### config.mk
export PLATFORM = asap7
export DESIGN_NAME = add_sequencer_flat
export DESIGN_NICKNAME = d
export VERILOG_FILES = /design/src/rtl/add_sequencer_pkg.sv /design/src/rtl/add_sequencer_if.sv /design/src/rtl/add_sequencer.sv /design/src/flat_wrapper.sv
export SDC_FILE = /design/constraint.sdc
export NUM_CORES = 1
export LEC_CHECK = 0
export BUFFER_PORTS_ARGS = -buffer_cell BUFx2_ASAP7_75t_R
export CORE_ASPECT_RATIO = 0.5
export CORE_MARGIN = 1.5
export CORE_UTILIZATION = 32
export CORNER = WC
export DETAILED_ROUTE_END_ITERATION = 10
export PLACE_DENSITY = 0.59
export SYNTH_ARGS = -nofsm -noshare
export SYNTH_HDL_FRONTEND = slang
export SYNTH_SLANG_ARGS = --single-unit
### constraint.sdc
# times in ps, capacitances in fF
create_clock -name clk -period 750 [get_ports clk]
set_input_delay 75 -clock clk [delete_from_list [all_inputs] [get_ports clk]]
set_output_delay 75 -clock clk [all_outputs]
set_load 1 [all_outputs]
### src/rtl/add_sequencer_pkg.sv
// add_pkg: shared width default and FSM state type for the add sequencer.
package add_pkg;
    localparam int BITS_DEFAULT = 8;
    typedef enum logic [1:0] {LOAD_A, LOAD_B, EXEC, HOLD} state_e;
endpackage

### src/rtl/add_sequencer_if.sv
// add_sequencer_if: operand input, external adder and result handshake signals.
interface add_sequencer_if #(parameter int BITS = add_pkg::BITS_DEFAULT);
    logic            in_valid, in_ready;
    logic [BITS-1:0] in_data, A, B, S, out_sum;
    logic            Z, N, P;
    logic            out_valid, out_ready, out_z, out_n, out_p, out_ovf;
    logic [7:0]      out_count;
    modport slave (
        input  in_valid, in_data, S, Z, N, P, out_ready,
        output in_ready, A, B, out_valid, out_sum, out_z, out_n, out_p, out_ovf, out_count
    );
    modport master (
        output in_valid, in_data, S, Z, N, P, out_ready,
        input  in_ready, A, B, out_valid, out_sum, out_z, out_n, out_p, out_ovf, out_count
    );
endinterface

### src/rtl/add_sequencer.sv
// add_sequencer: loads two operands, samples an external adder once, holds the result until taken.
module add_sequencer
    import add_pkg::*;
#(
    parameter int BITS = BITS_DEFAULT
) (
    input logic           clk,
    input logic           rst_n,
    add_sequencer_if.slave bus
);
    state_e          state_q, state_d;
    logic [BITS-1:0] a_q, a_d, b_q, b_d, sum_q, sum_d;
    logic            z_q, z_d, n_q, n_d, p_q, p_d, ovf_q, ovf_d;
    logic [7:0]      count_q, count_d;
    logic            in_hs;

    assign in_hs = bus.in_valid && bus.in_ready;

    always_comb begin
        state_d = state_q;
        a_d     = a_q;
        b_d     = b_q;
        sum_d   = sum_q;
        z_d     = z_q;
        n_d     = n_q;
        p_d     = p_q;
        ovf_d   = ovf_q;
        count_d = count_q;
        case (state_q)
            LOAD_A: if (in_hs) begin
                a_d     = bus.in_data;
                state_d = LOAD_B;
            end
            LOAD_B: if (in_hs) begin
                b_d     = bus.in_data;
                state_d = EXEC;
            end
            EXEC: begin
                sum_d   = bus.S;
                z_d     = bus.Z;
                n_d     = bus.N;
                p_d     = bus.P;
                // like-signed operands producing an opposite-signed sum
                ovf_d   = (a_q[BITS-1] == b_q[BITS-1]) && (bus.S[BITS-1] != a_q[BITS-1]);
                state_d = HOLD;
            end
            HOLD: if (bus.out_ready) begin
                count_d = count_q + 8'd1;
                state_d = LOAD_A;
            end
            default: state_d = LOAD_A;
        endcase
    end

    always_ff @(posedge clk) begin
        if (!rst_n) begin
            state_q <= LOAD_A;
            a_q     <= '0;
            b_q     <= '0;
            sum_q   <= '0;
            z_q     <= 1'b0;
            n_q     <= 1'b0;
            p_q     <= 1'b0;
            ovf_q   <= 1'b0;
            count_q <= '0;
        end else begin
            state_q <= state_d;
            a_q     <= a_d;
            b_q     <= b_d;
            sum_q   <= sum_d;
            z_q     <= z_d;
            n_q     <= n_d;
            p_q     <= p_d;
            ovf_q   <= ovf_d;
            count_q <= count_d;
        end
    end

    assign bus.in_ready  = (state_q == LOAD_A) || (state_q == LOAD_B);
    assign bus.out_valid = state_q == HOLD;
    assign bus.A         = a_q;
    assign bus.B         = b_q;
    assign bus.out_sum   = sum_q;
    assign bus.out_z     = z_q;
    assign bus.out_n     = n_q;
    assign bus.out_p     = p_q;
    assign bus.out_ovf   = ovf_q;
    assign bus.out_count = count_q;
endmodule
### src/flat_wrapper.sv
// flat-port wrapper written by rule: the top's interface ports become plain ports
module add_sequencer_flat import add_pkg::*;
#(
    parameter int BITS = BITS_DEFAULT
)
  (clk, rst_n, bus_in_valid, bus_in_data, bus_S, bus_Z, bus_N, bus_P, bus_out_ready, bus_in_ready, bus_A, bus_B, bus_out_valid, bus_out_sum, bus_out_z, bus_out_n, bus_out_p, bus_out_ovf, bus_out_count);
  add_sequencer_if #(.BITS(BITS)) bus_i ();
  input logic clk;
  input logic rst_n;
  input wire logic [$bits(bus_i.in_valid)-1:0] bus_in_valid;
  input wire logic [$bits(bus_i.in_data)-1:0] bus_in_data;
  input wire logic [$bits(bus_i.S)-1:0] bus_S;
  input wire logic [$bits(bus_i.Z)-1:0] bus_Z;
  input wire logic [$bits(bus_i.N)-1:0] bus_N;
  input wire logic [$bits(bus_i.P)-1:0] bus_P;
  input wire logic [$bits(bus_i.out_ready)-1:0] bus_out_ready;
  output wire logic [$bits(bus_i.in_ready)-1:0] bus_in_ready;
  output wire logic [$bits(bus_i.A)-1:0] bus_A;
  output wire logic [$bits(bus_i.B)-1:0] bus_B;
  output wire logic [$bits(bus_i.out_valid)-1:0] bus_out_valid;
  output wire logic [$bits(bus_i.out_sum)-1:0] bus_out_sum;
  output wire logic [$bits(bus_i.out_z)-1:0] bus_out_z;
  output wire logic [$bits(bus_i.out_n)-1:0] bus_out_n;
  output wire logic [$bits(bus_i.out_p)-1:0] bus_out_p;
  output wire logic [$bits(bus_i.out_ovf)-1:0] bus_out_ovf;
  output wire logic [$bits(bus_i.out_count)-1:0] bus_out_count;
  assign bus_i.in_valid = bus_in_valid;
  assign bus_i.in_data = bus_in_data;
  assign bus_i.S = bus_S;
  assign bus_i.Z = bus_Z;
  assign bus_i.N = bus_N;
  assign bus_i.P = bus_P;
  assign bus_i.out_ready = bus_out_ready;
  assign bus_in_ready = bus_i.in_ready;
  assign bus_A = bus_i.A;
  assign bus_B = bus_i.B;
  assign bus_out_valid = bus_i.out_valid;
  assign bus_out_sum = bus_i.out_sum;
  assign bus_out_z = bus_i.out_z;
  assign bus_out_n = bus_i.out_n;
  assign bus_out_p = bus_i.out_p;
  assign bus_out_ovf = bus_i.out_ovf;
  assign bus_out_count = bus_i.out_count;
  add_sequencer #(.BITS(BITS)) u_core (.clk(clk), .rst_n(rst_n), .bus(bus_i));
endmodule
==> results of run 1 <==
==> worst paths after layout <==
check | from | endpoint | slack (ps)
setup / recovery | u_core.state_q[0] | bus_out_valid | 313
hold / removal | bus_out_ready | u_core.state_q[1] | 38
setup reg to reg | u_core.state_q[0] | u_core.bus.out_count[7] | 337
hold reg to reg | u_core.bus.out_ovf | u_core.bus.out_ovf | 87
==> synth_stat cells <==
| master | n |
|---|---|
| AND3x1 | 4 |
| XNOR2x1 | 1 |
| OR2x2 | 4 |
| OR5x1 | 2 |
| OA21x2 | 1 |
| AND4x1 | 1 |
| NAND2x1 | 19 |
| AO21x1 | 13 |
| OA211x2 | 29 |
| OAI21x1 | 4 |
| BUFx6f | 3 |
| AOI21x1 | 1 |
| AOI211x1 | 1 |
| DFFHQNx1 | 38 |
| BUFx2 | 35 |
| BUFx3 | 1 |
| XNOR2x2 | 1 |
| AND3x2 | 2 |
| BUFx4f | 1 |
| AND2x2 | 2 |
| OR3x1 | 6 |
| INVx1 | 42 |
==> state kept, by name, summed over array words and instances, names as in the netlist <==
signal,flops
u_core.bus.A,8
u_core.bus.B,8
u_core.bus.out_count,8
u_core.bus.out_n,1
u_core.bus.out_ovf,1
u_core.bus.out_p,1
u_core.bus.out_sum,8
u_core.bus.out_z,1
u_core.state_q,2
==> worst max-delay path, stage by stage (launching register included) <==
cell and delay [ps]:
DFFHQNx1 154, OR2x2 72, INVx1 20, BUFx2 33
==> power groups by stage <==
stage / Combinational (uW) / Clock [uW] / Sequential, uW
after floorplan: 15.2 / 0 / 55.4
after global placement: 17.0 / 0 / 55.9
after detailed placement: 17.2 / 0 / 55.9
after CTS: 17.3 / 28.9 / 54.0
after global routing: 18.1 / 30.2 / 54.1
final: 16.9 / 28.2 / 53.9
==> logic make-up (layout without fill, tap and decap cells) <==
family / Yosys count / after routing
buf+inv: 82 / 110
compound gates: 49 / 49
simple gates: 40 / 40
flops: 38 / 38
xor+xnor: 2 / 2
==> routing by layer <==
metal	vias to the layer above	GRT usage, %	wire, um
M7	-	0	0
M2	860	8.582	195
M4	54	1.663	30
M3	85	7.340	210
M1	701	-	-
M5	0	2.745	44
M6	0	0	0
==> per-stage QoR <==
stage          setup WS, ps  util (%)  total power, uW  hold slack, ps
5_1_grt               300.3     38.35            102.4           35.68
2_1_floorplan         397.2         -            70.56           82.50
3_3_place_gp          342.1     37.32            72.91           86.43
3_5_place_dp          338.0     37.32            73.02           88.50
6_report              313.4     38.35            99.02           37.97
4_1_cts               311.8     38.35            100.1           36.33
==> cell type report <==
type                    instances  area (sq um)  share of cell area [%]
clock inverters                 2        0.1458                  0.5086
repair buffers                 60         4.374                   15.26
flip-flops and latches         38         11.08                   38.66
well taps                      44         1.283                   4.476
multi-input cells              91         9.317                   32.50
inverters                      42         1.837                   6.409
clock buffers                   6        0.6269                   2.187
==> results.json, run 1 <==
{
  "status": "finished, final reports clean",
  "fp-row-count": 22,
  "ys_ff_latch": 38,
  "cp.required_ps": 675,
  "drive_above_1_share_pct": 44.77,
  "design_area_sq_um": 28.66,
  "synth_fa_ha_area_share_pct": 0,
  "clock_sinks": 38,
  "seq_area_frac_synth_pct": 43.58,
  "yosys.area.top_type": "DFFHQNx1",
  "netlist_area_sq_um": 25.43,
  "drc_errors": 0,
  "io_pins": 61,
  "finalSetupViolCount": 0,
  "core_area_sq_um": 74.74,
  "final_hold_viol_count": 0,
  "postRouteAntennaNets": 0,
  "max-vdd-ir-drop_mv": 1.089,
  "die_h_um": 9.303,
  "cp-start-kind": "flip-flop",
  "p_per_area_nw_per_um2": 3454,
  "yosysWarnings": 1,
  "p_int_uw": 73.05,
  "synth_compound_area_share_pct": 21.16,
  "htree_num_levels": 2,
  "place_inst": 275,
  "grt_use_total_pct": 4.115,
  "synth_comb_area_leader": "compound AO/OA/AOI/OAI gates",
  "netSwitchingFraction_pct": 25.85,
  "fin_cells": 283,
  "worstPathArrival_ps": 362,
  "routed_wire_length_per_instance_um": 1.700,
  "worst_pin_slew_ps": 176.6,
  "cts_buffers": 5,
  "fin_nets": 261,
  "routed_wl_um": 481,
  "place_area_sq_um": 27.89,
  "rsz0062_at_grt": "false",
  "netlist.area_leader.share_pct": 43.58,
  "initial_core_util_pct": 34.02,
  "fmax_ghz": 2.290,
  "syn_avg_cell_area_sq_um": 0.1205,
  "drt-initial-drc-count": 37,
  "grt_pass1_vias": 1683,
  "clk_latency_ps": 80,
  "layout_commonest_cell": "BUFx2",
  "antennaDiodeCount": 0,
  "skew_ps": 5.515,
  "cts-root-buf": "BUFx4",
  "area_delta_synth_final_pct": 12.73,
  "ys_top_cells_by_area": "DFFHQNx1 (44%), OA211x2 (13%), BUFx2 (10%)",
  "synthXorXnorAreaFrac_pct": 1.319,
  "report.final.slew_viol_count": 0,
  "hold_class": "in2reg",
  "maxCapViolCount": 0,
  "ff2ff_path_depth": 4,
  "grt_pass1_wl_um": 771,
  "crit_fanout": 17,
  "p_seq_share_pct": 54.5,
  "portBuffers": 60,
  "cts_setup_buffers": 0,
  "grt_overflow_total": 0,
  "grt_max_degree": 38,
  "cts_hold_buf": 0,
  "setup_tns_ps": 0,
  "drt-pass1-iter-count": 3,
  "via_per_inst": 6.007,
  "power_frac_clock_pct": 28.4,
  "layout_common_cells": "BUFx2 (60), INVx1 (42), DFFHQNx1 (38)",
  "leakagePower_uw": 0.3743,
  "comb_power_share_pct": 17.1,
  "hold_depth": 3,
  "power_switching_uw": 25.60,
  "layout_min_cycle_time_ps": 436.6,
  "synth.net_count": 234,
  "clock_path_buffers": 2,
  "die-area_sq_um": 145.2,
  "fin_crit_sh_pct": 58.22,
  "slew_headroom_pct": 44.81,
  "die_x_um": 15.61,
  "ctsResizeCount": 0,
  "fillers": 393,
  "cts_tree": "done",
  "clk_pin_slew_ps": 37,
  "dpl.hpwl_um": 362.3,
  "setup.worst_path.class": "reg2out",
  "cp-end-kind": "primary output",
  "synth_cell_types": 22,
  "synthSimpleGateAreaFrac_pct": 14.16,
  "place.gp.congestion": 0.4844,
  "vias": 1700,
  "syn_inst": 211
}
Power figures use the tool's default switching activity.
==> run 2, diff against run 1 <==
--- a/config.mk
+++ b/config.mk
@@ -11,7 +11,7 @@
 export CORE_UTILIZATION = 32
 export CORNER = WC
 export DETAILED_ROUTE_END_ITERATION = 10
-export PLACE_DENSITY = 0.59
+export PLACE_DENSITY = 0.61
 export SYNTH_ARGS = -nofsm -noshare
 export SYNTH_HDL_FRONTEND = slang
 export SYNTH_SLANG_ARGS = --single-unit
==> constraint.sdc (replaced) <==
# times in ps, capacitances in fF
create_clock -name clk -period 360 [get_ports clk]
set_input_delay 36 -clock clk [delete_from_list [all_inputs] [get_ports clk]]
set_output_delay 36 -clock clk [all_outputs]
set_load 1 [all_outputs]
==> run 2 against run 1 <==
Against the previous run: sequential cell count did not move; global-route usage is essentially flat; wire length grew 2.1%; worst setup slack worse by 300 ps; clock-buffer cell count unchanged; clock skew decreased by 1.1 ps; highest routed layer unchanged; critical endpoint is now u_core.bus.out_count[7]; power increased by 100%; first-iteration DRC count decreased by 57%; final cell count rose by 2.5%.
==> results.json, run 2 (same netlist as run 1, synthesis figures left out) <==
{
  "slowest_stage": "OR5x1",
  "place_inst": 282,
  "initial_core_util_pct": 34.02,
  "die-area_sq_um": 145.2,
  "final_hold_viol_count": 0,
  "grt_pass1_wl_um": 780,
  "path_cells": "OR3x1 > OR5x1 > OAI21x1 > AND3x2",
  "p_int_uw": 151.5,
  "slew_headroom_pct": 49.13,
  "core_area_sq_um": 74.74,
  "die_h_um": 9.303,
  "fp-row-count": 22,
  "cts-root-buf": "BUFx4",
  "slowest_delay_ps": 109,
  "grt_pass1_vias": 1661,
  "via_per_inst": 5.890,
  "cp_top_family": "simple AND/OR/NAND/NOR gates",
  "p_per_area_nw_per_um2": 6921,
  "cp.required_ps": 418,
  "maxCapViolCount": 0,
  "drt-initial-drc-count": 16,
  "m2Wirelength_um": 201,
  "htree_num_levels": 2,
  "fin_crit_sh_pct": 95.62,
  "worst_pin_slew_ps": 162.8,
  "grt_max_degree": 38,
  "p_seq_share_pct": 55.1,
  "portBuffers": 60,
  "hold_class": "in2reg",
  "power_frac_clock_pct": 26.4,
  "hold_slack_ps": 5.008,
  "layout_common_cells": "BUFx2 (68), INVx1 (42), DFFHQNx1 (38)",
  "io_pins": 61,
  "cts_setup_buffers": 0,
  "clock_sinks": 38,
  "fin_cells": 290,
  "place_area_sq_um": 28.40,
  "skew_ps": 4.399,
  "setup_tns_ps": 0,
  "cts_buffers": 5,
  "m3WireLength_um": 216,
  "grt_use_total_pct": 4.143,
  "clock_path_buffers": 2,
  "power_switching_uw": 50.13,
  "crit_buf_inv": 0,
  "m4_length_um": 33,
  "antennaDiodeCount": 0,
  "routed_wl_um": 491,
  "design_area_sq_um": 29.19,
  "setup.worst_path.class": "reg2reg",
  "clk_pin_slew_ps": 33,
  "report.final.slew_viol_count": 0,
  "clk_latency_ps": 78,
  "max-vdd-ir-drop_mv": 2.093,
  "netSwitchingFraction_pct": 24.82,
  "drt-pass1-iter-count": 3,
  "area_delta_synth_final_pct": 14.79,
  "grt_overflow_total": 0,
  "dpl.hpwl_um": 372,
  "comb_power_share_pct": 18.5,
  "rsz0062_at_grt": "false",
  "crit_fanout": 6,
  "leakagePower_uw": 0.3850,
  "layout_min_cycle_time_ps": 344.2,
  "total_power_uw": 202.0,
  "cp-end-kind": "flip-flop",
  "place.gp.congestion": 0.5017,
  "status": "finished, final reports clean",
  "drc_errors": 0,
  "vias": 1708,
  "fmax_ghz": 2.905,
  "finalSetupViolCount": 0,
  "cts_tree": "done",
  "cp-start-kind": "flip-flop",
  "postRouteAntennaNets": 0,
  "drive_above_1_share_pct": 46.34,
  "routed_wire_length_per_instance_um": 1.693,
  "fin_nets": 270,
  "layout_commonest_cell": "BUFx2",
  "worstPathArrival_ps": 402,
  "die_x_um": 15.61
}
-- run 2: cell types whose count changed in the layout (fill, tap and decap cells not counted), sizes merged --
cell,previous run,this run
INV,44,42
BUF,66,75
-- run 2: final timing paths --
check	startpoint	to	slack [ps]	cells after the start
max	u_core.bus.out_count[1]	u_core.bus.out_count[7]	16	4
min	bus_P	u_core.bus.out_p	5	2
max reg2reg	u_core.bus.out_count[1]	u_core.bus.out_count[7]	16	4
min reg2reg	u_core.bus.out_ovf	u_core.bus.out_ovf	87	1
-- run 2: power by group through the flow --
stage	Sequential, uW	Combinational, uW	Clock (uW)
floorplan	115	31.4	0
global placement	115	37.2	0
detailed placement	115	37.7	0
CTS	111	38.0	55.8
global route	111	40.2	58.0
finish	111	37.5	53.3
-- run 2: per-layer routing --
| metal | share of wire, % | vias to the layer above | track usage (%) |
|---|---|---|---|
| M7 | 0 | - | 0 |
| M6 | 0 | 0 | 0 |
| M5 | 8.1 | 0 | 2.488 |
| M4 | 6.7 | 48 | 1.744 |
| M3 | 44 | 85 | 7.785 |
| M2 | 41 | 857 | 8.363 |
| M1 | - | 718 | - |
-- run 2: final cells by class --
class	count	area, sq um
Fill cell	382	45.55
Sequential cell	38	11.08
Multi-Input combinational cell	91	9.317
Timing Repair Buffer	69	5.045
Inverter	42	1.837
Tap cell	44	1.283
Clock buffer	6	0.6269
-- run 2: through the flow --
step,utilization (%),worst slack [ps]
finish,39.06,15.77
global placement,38.00,16.44
global route,39.06,9.433
floorplan,-,7.236
detailed placement,38.00,10.03
CTS,38.94,6.143
-- run 2: repair_timing --
action | in CTS | in global routing
hold buffers | 1 | 1
endpoints found under the hold margin | 1 | 1
setup endpoints to repair | 0 | 8
gates resized for setup | 0 | 1
==> run 3, diff against run 2 <==
--- a/config.mk
+++ b/config.mk
@@ -11,7 +11,7 @@
 export CORE_UTILIZATION = 32
 export CORNER = WC
 export DETAILED_ROUTE_END_ITERATION = 10
-export PLACE_DENSITY = 0.61
+export PLACE_DENSITY_LB_ADDON = 0.15
 export SYNTH_ARGS = -nofsm -noshare
 export SYNTH_HDL_FRONTEND = slang
 export SYNTH_SLANG_ARGS = --single-unit
==> run 3 against run 2 <==
Against the previous run: register-to-register slack gained 3 ps; hold slack worse by 1.7 ps; sequential share of layout area shrank 1.4 points; die area unchanged; largest cell class unchanged; critical endpoint unchanged; clock power rose by 26%.
==> results.json, run 3 (same netlist as run 1, synthesis figures left out) <==
{
  "status": "finished, final reports clean",
  "cp.depth": 4,
  "drt-pass1-iter-count": 2,
  "routed_wire_length_per_instance_um": 1.674,
  "m3WireLength_um": 223,
  "ff2ff_path_depth": 4,
  "hold_depth": 2,
  "dpl.hpwl_um": 371.3,
  "cts_buffers": 5,
  "r2r_slack_ps": 19,
  "slowest_delay_ps": 110,
  "report.final.slew_viol_count": 0,
  "fin_nets": 282,
  "grt_use_total_pct": 4.487,
  "p_per_area_nw_per_um2": 7168,
  "hold_class": "in2reg",
  "portBuffers": 60,
  "rsz0062_at_grt": "false",
  "crit_buf_inv": 0,
  "grt_pass1_vias": 1806,
  "leakagePower_uw": 0.4007,
  "die_h_um": 9.303,
  "cts_setup_buffers": 0,
  "slowest_stage": "OR5x1",
  "m2Wirelength_um": 210,
  "worstReg2RegStart": "u_core.bus.out_count[3]",
  "die-area_sq_um": 145.2,
  "place_inst": 281,
  "crit_start": "u_core.bus.out_count[3]",
  "vias": 1782,
  "max-vdd-ir-drop_mv": 2.322,
  "drt-initial-drc-count": 22,
  "hp-start": "bus_in_data[5]",
  "grt_pass1_wl_um": 836,
  "fmax_ghz": 2.931,
  "grt_max_degree": 38,
  "clock_path_buffers": 2,
  "cp-end-kind": "flip-flop",
  "clk_latency_ps": 80,
  "maxCapViolCount": 0,
  "antennaDiodeCount": 0,
  "area_delta_synth_final_pct": 19.32,
  "core_area_sq_um": 74.74,
  "cts_tree": "done",
  "slew_headroom_pct": 47.33,
  "fin_cells": 304,
  "via_per_inst": 5.862,
  "setup_tns_ps": 0,
  "routed_wl_um": 509,
  "path_cells": "OR3x1 > OR5x1 > OAI21x1 > AND3x2",
  "worstPathArrival_ps": 405,
  "m4_length_um": 39,
  "io_pins": 61,
  "place_area_sq_um": 28.33,
  "cp-start-kind": "flip-flop",
  "layout_commonest_cell": "BUFx2",
  "cts-root-buf": "BUFx4",
  "fp-row-count": 22,
  "clk_pin_slew_ps": 35,
  "layout_min_cycle_time_ps": 341.2,
  "top_layer_used": "M5",
  "drc_errors": 0,
  "grt_overflow_total": 0,
  "postRouteAntennaNets": 0,
  "die_x_um": 15.61,
  "skew_ps": 4.624,
  "design_area_sq_um": 30.34,
  "fin_crit_sh_pct": 94.77,
  "final_hold_viol_count": 0,
  "cp.required_ps": 424,
  "drive_above_1_share_pct": 49.23,
  "cp_top_family": "simple AND/OR/NAND/NOR gates",
  "place.gp.congestion": 0.4978,
  "setup.worst_path.class": "reg2reg",
  "initial_core_util_pct": 34.02,
  "layout_common_cells": "BUFx2 (81), INVx1 (42), DFFHQNx1 (38)",
  "worst_pin_slew_ps": 168.5,
  "finalSetupViolCount": 0,
  "clock_sinks": 38,
  "crit_fanout": 6,
  "htree_num_levels": 2
}
## run 3: cell count changes in the layout (fill, tap and decap cells not counted)
cell    before  now
BUFx2       68   81
BUFx10       0    1
## run 3: worst paths after layout
check                             to
max          u_core.bus.out_count[7]
min                  u_core.bus.A[5]
max reg2reg  u_core.bus.out_count[7]
min reg2reg       u_core.bus.out_ovf
## run 3: stage by stage
step	hold slack, ps	worst slack, ps	utilization [%]	total power, uW
2_1_floorplan	58.40	7.236	-	146.6
3_3_place_gp	86.96	14.68	37.90	152.2
3_5_place_dp	86.73	6.975	37.90	152.6
5_1_grt	0.1378	6.885	40.60	225.1
6_report	3.319	18.84	40.60	217.5
4_1_cts	0.04843	4.913	39.60	218.3
## run 3: power breakdown
| part | switching, uW | internal, uW |
|---|---|---|
| logic | 17.3 | 21.5 |
| registers | 3.57 | 107 |
| clock network | 32.4 | 34.7 |
## run 3: area by class of cell
type,instances,area [sq um]
Inverter,42,1.837
Fill cell,416,44.40
Clock buffer,8,0.9040
Multi-Input combinational cell,91,9.317
Sequential cell,38,11.08
Tap cell,44,1.283
Timing Repair Buffer,81,5.919
## run 3: repair_timing
item,CTS,global route
resized for setup,0,1
hold endpoints to repair,5,13
hold buffers,5,10
setup endpoints to repair,0,8
## run 3: routing by layer
metal | vias up | global-route usage [%]
M1 | 744 | -
M2 | 902 | 9.028
M3 | 93 | 8.294
M4 | 43 | 2.334
M5 | 0 | 2.431
M6 | 0 | 0
M7 | - | 0
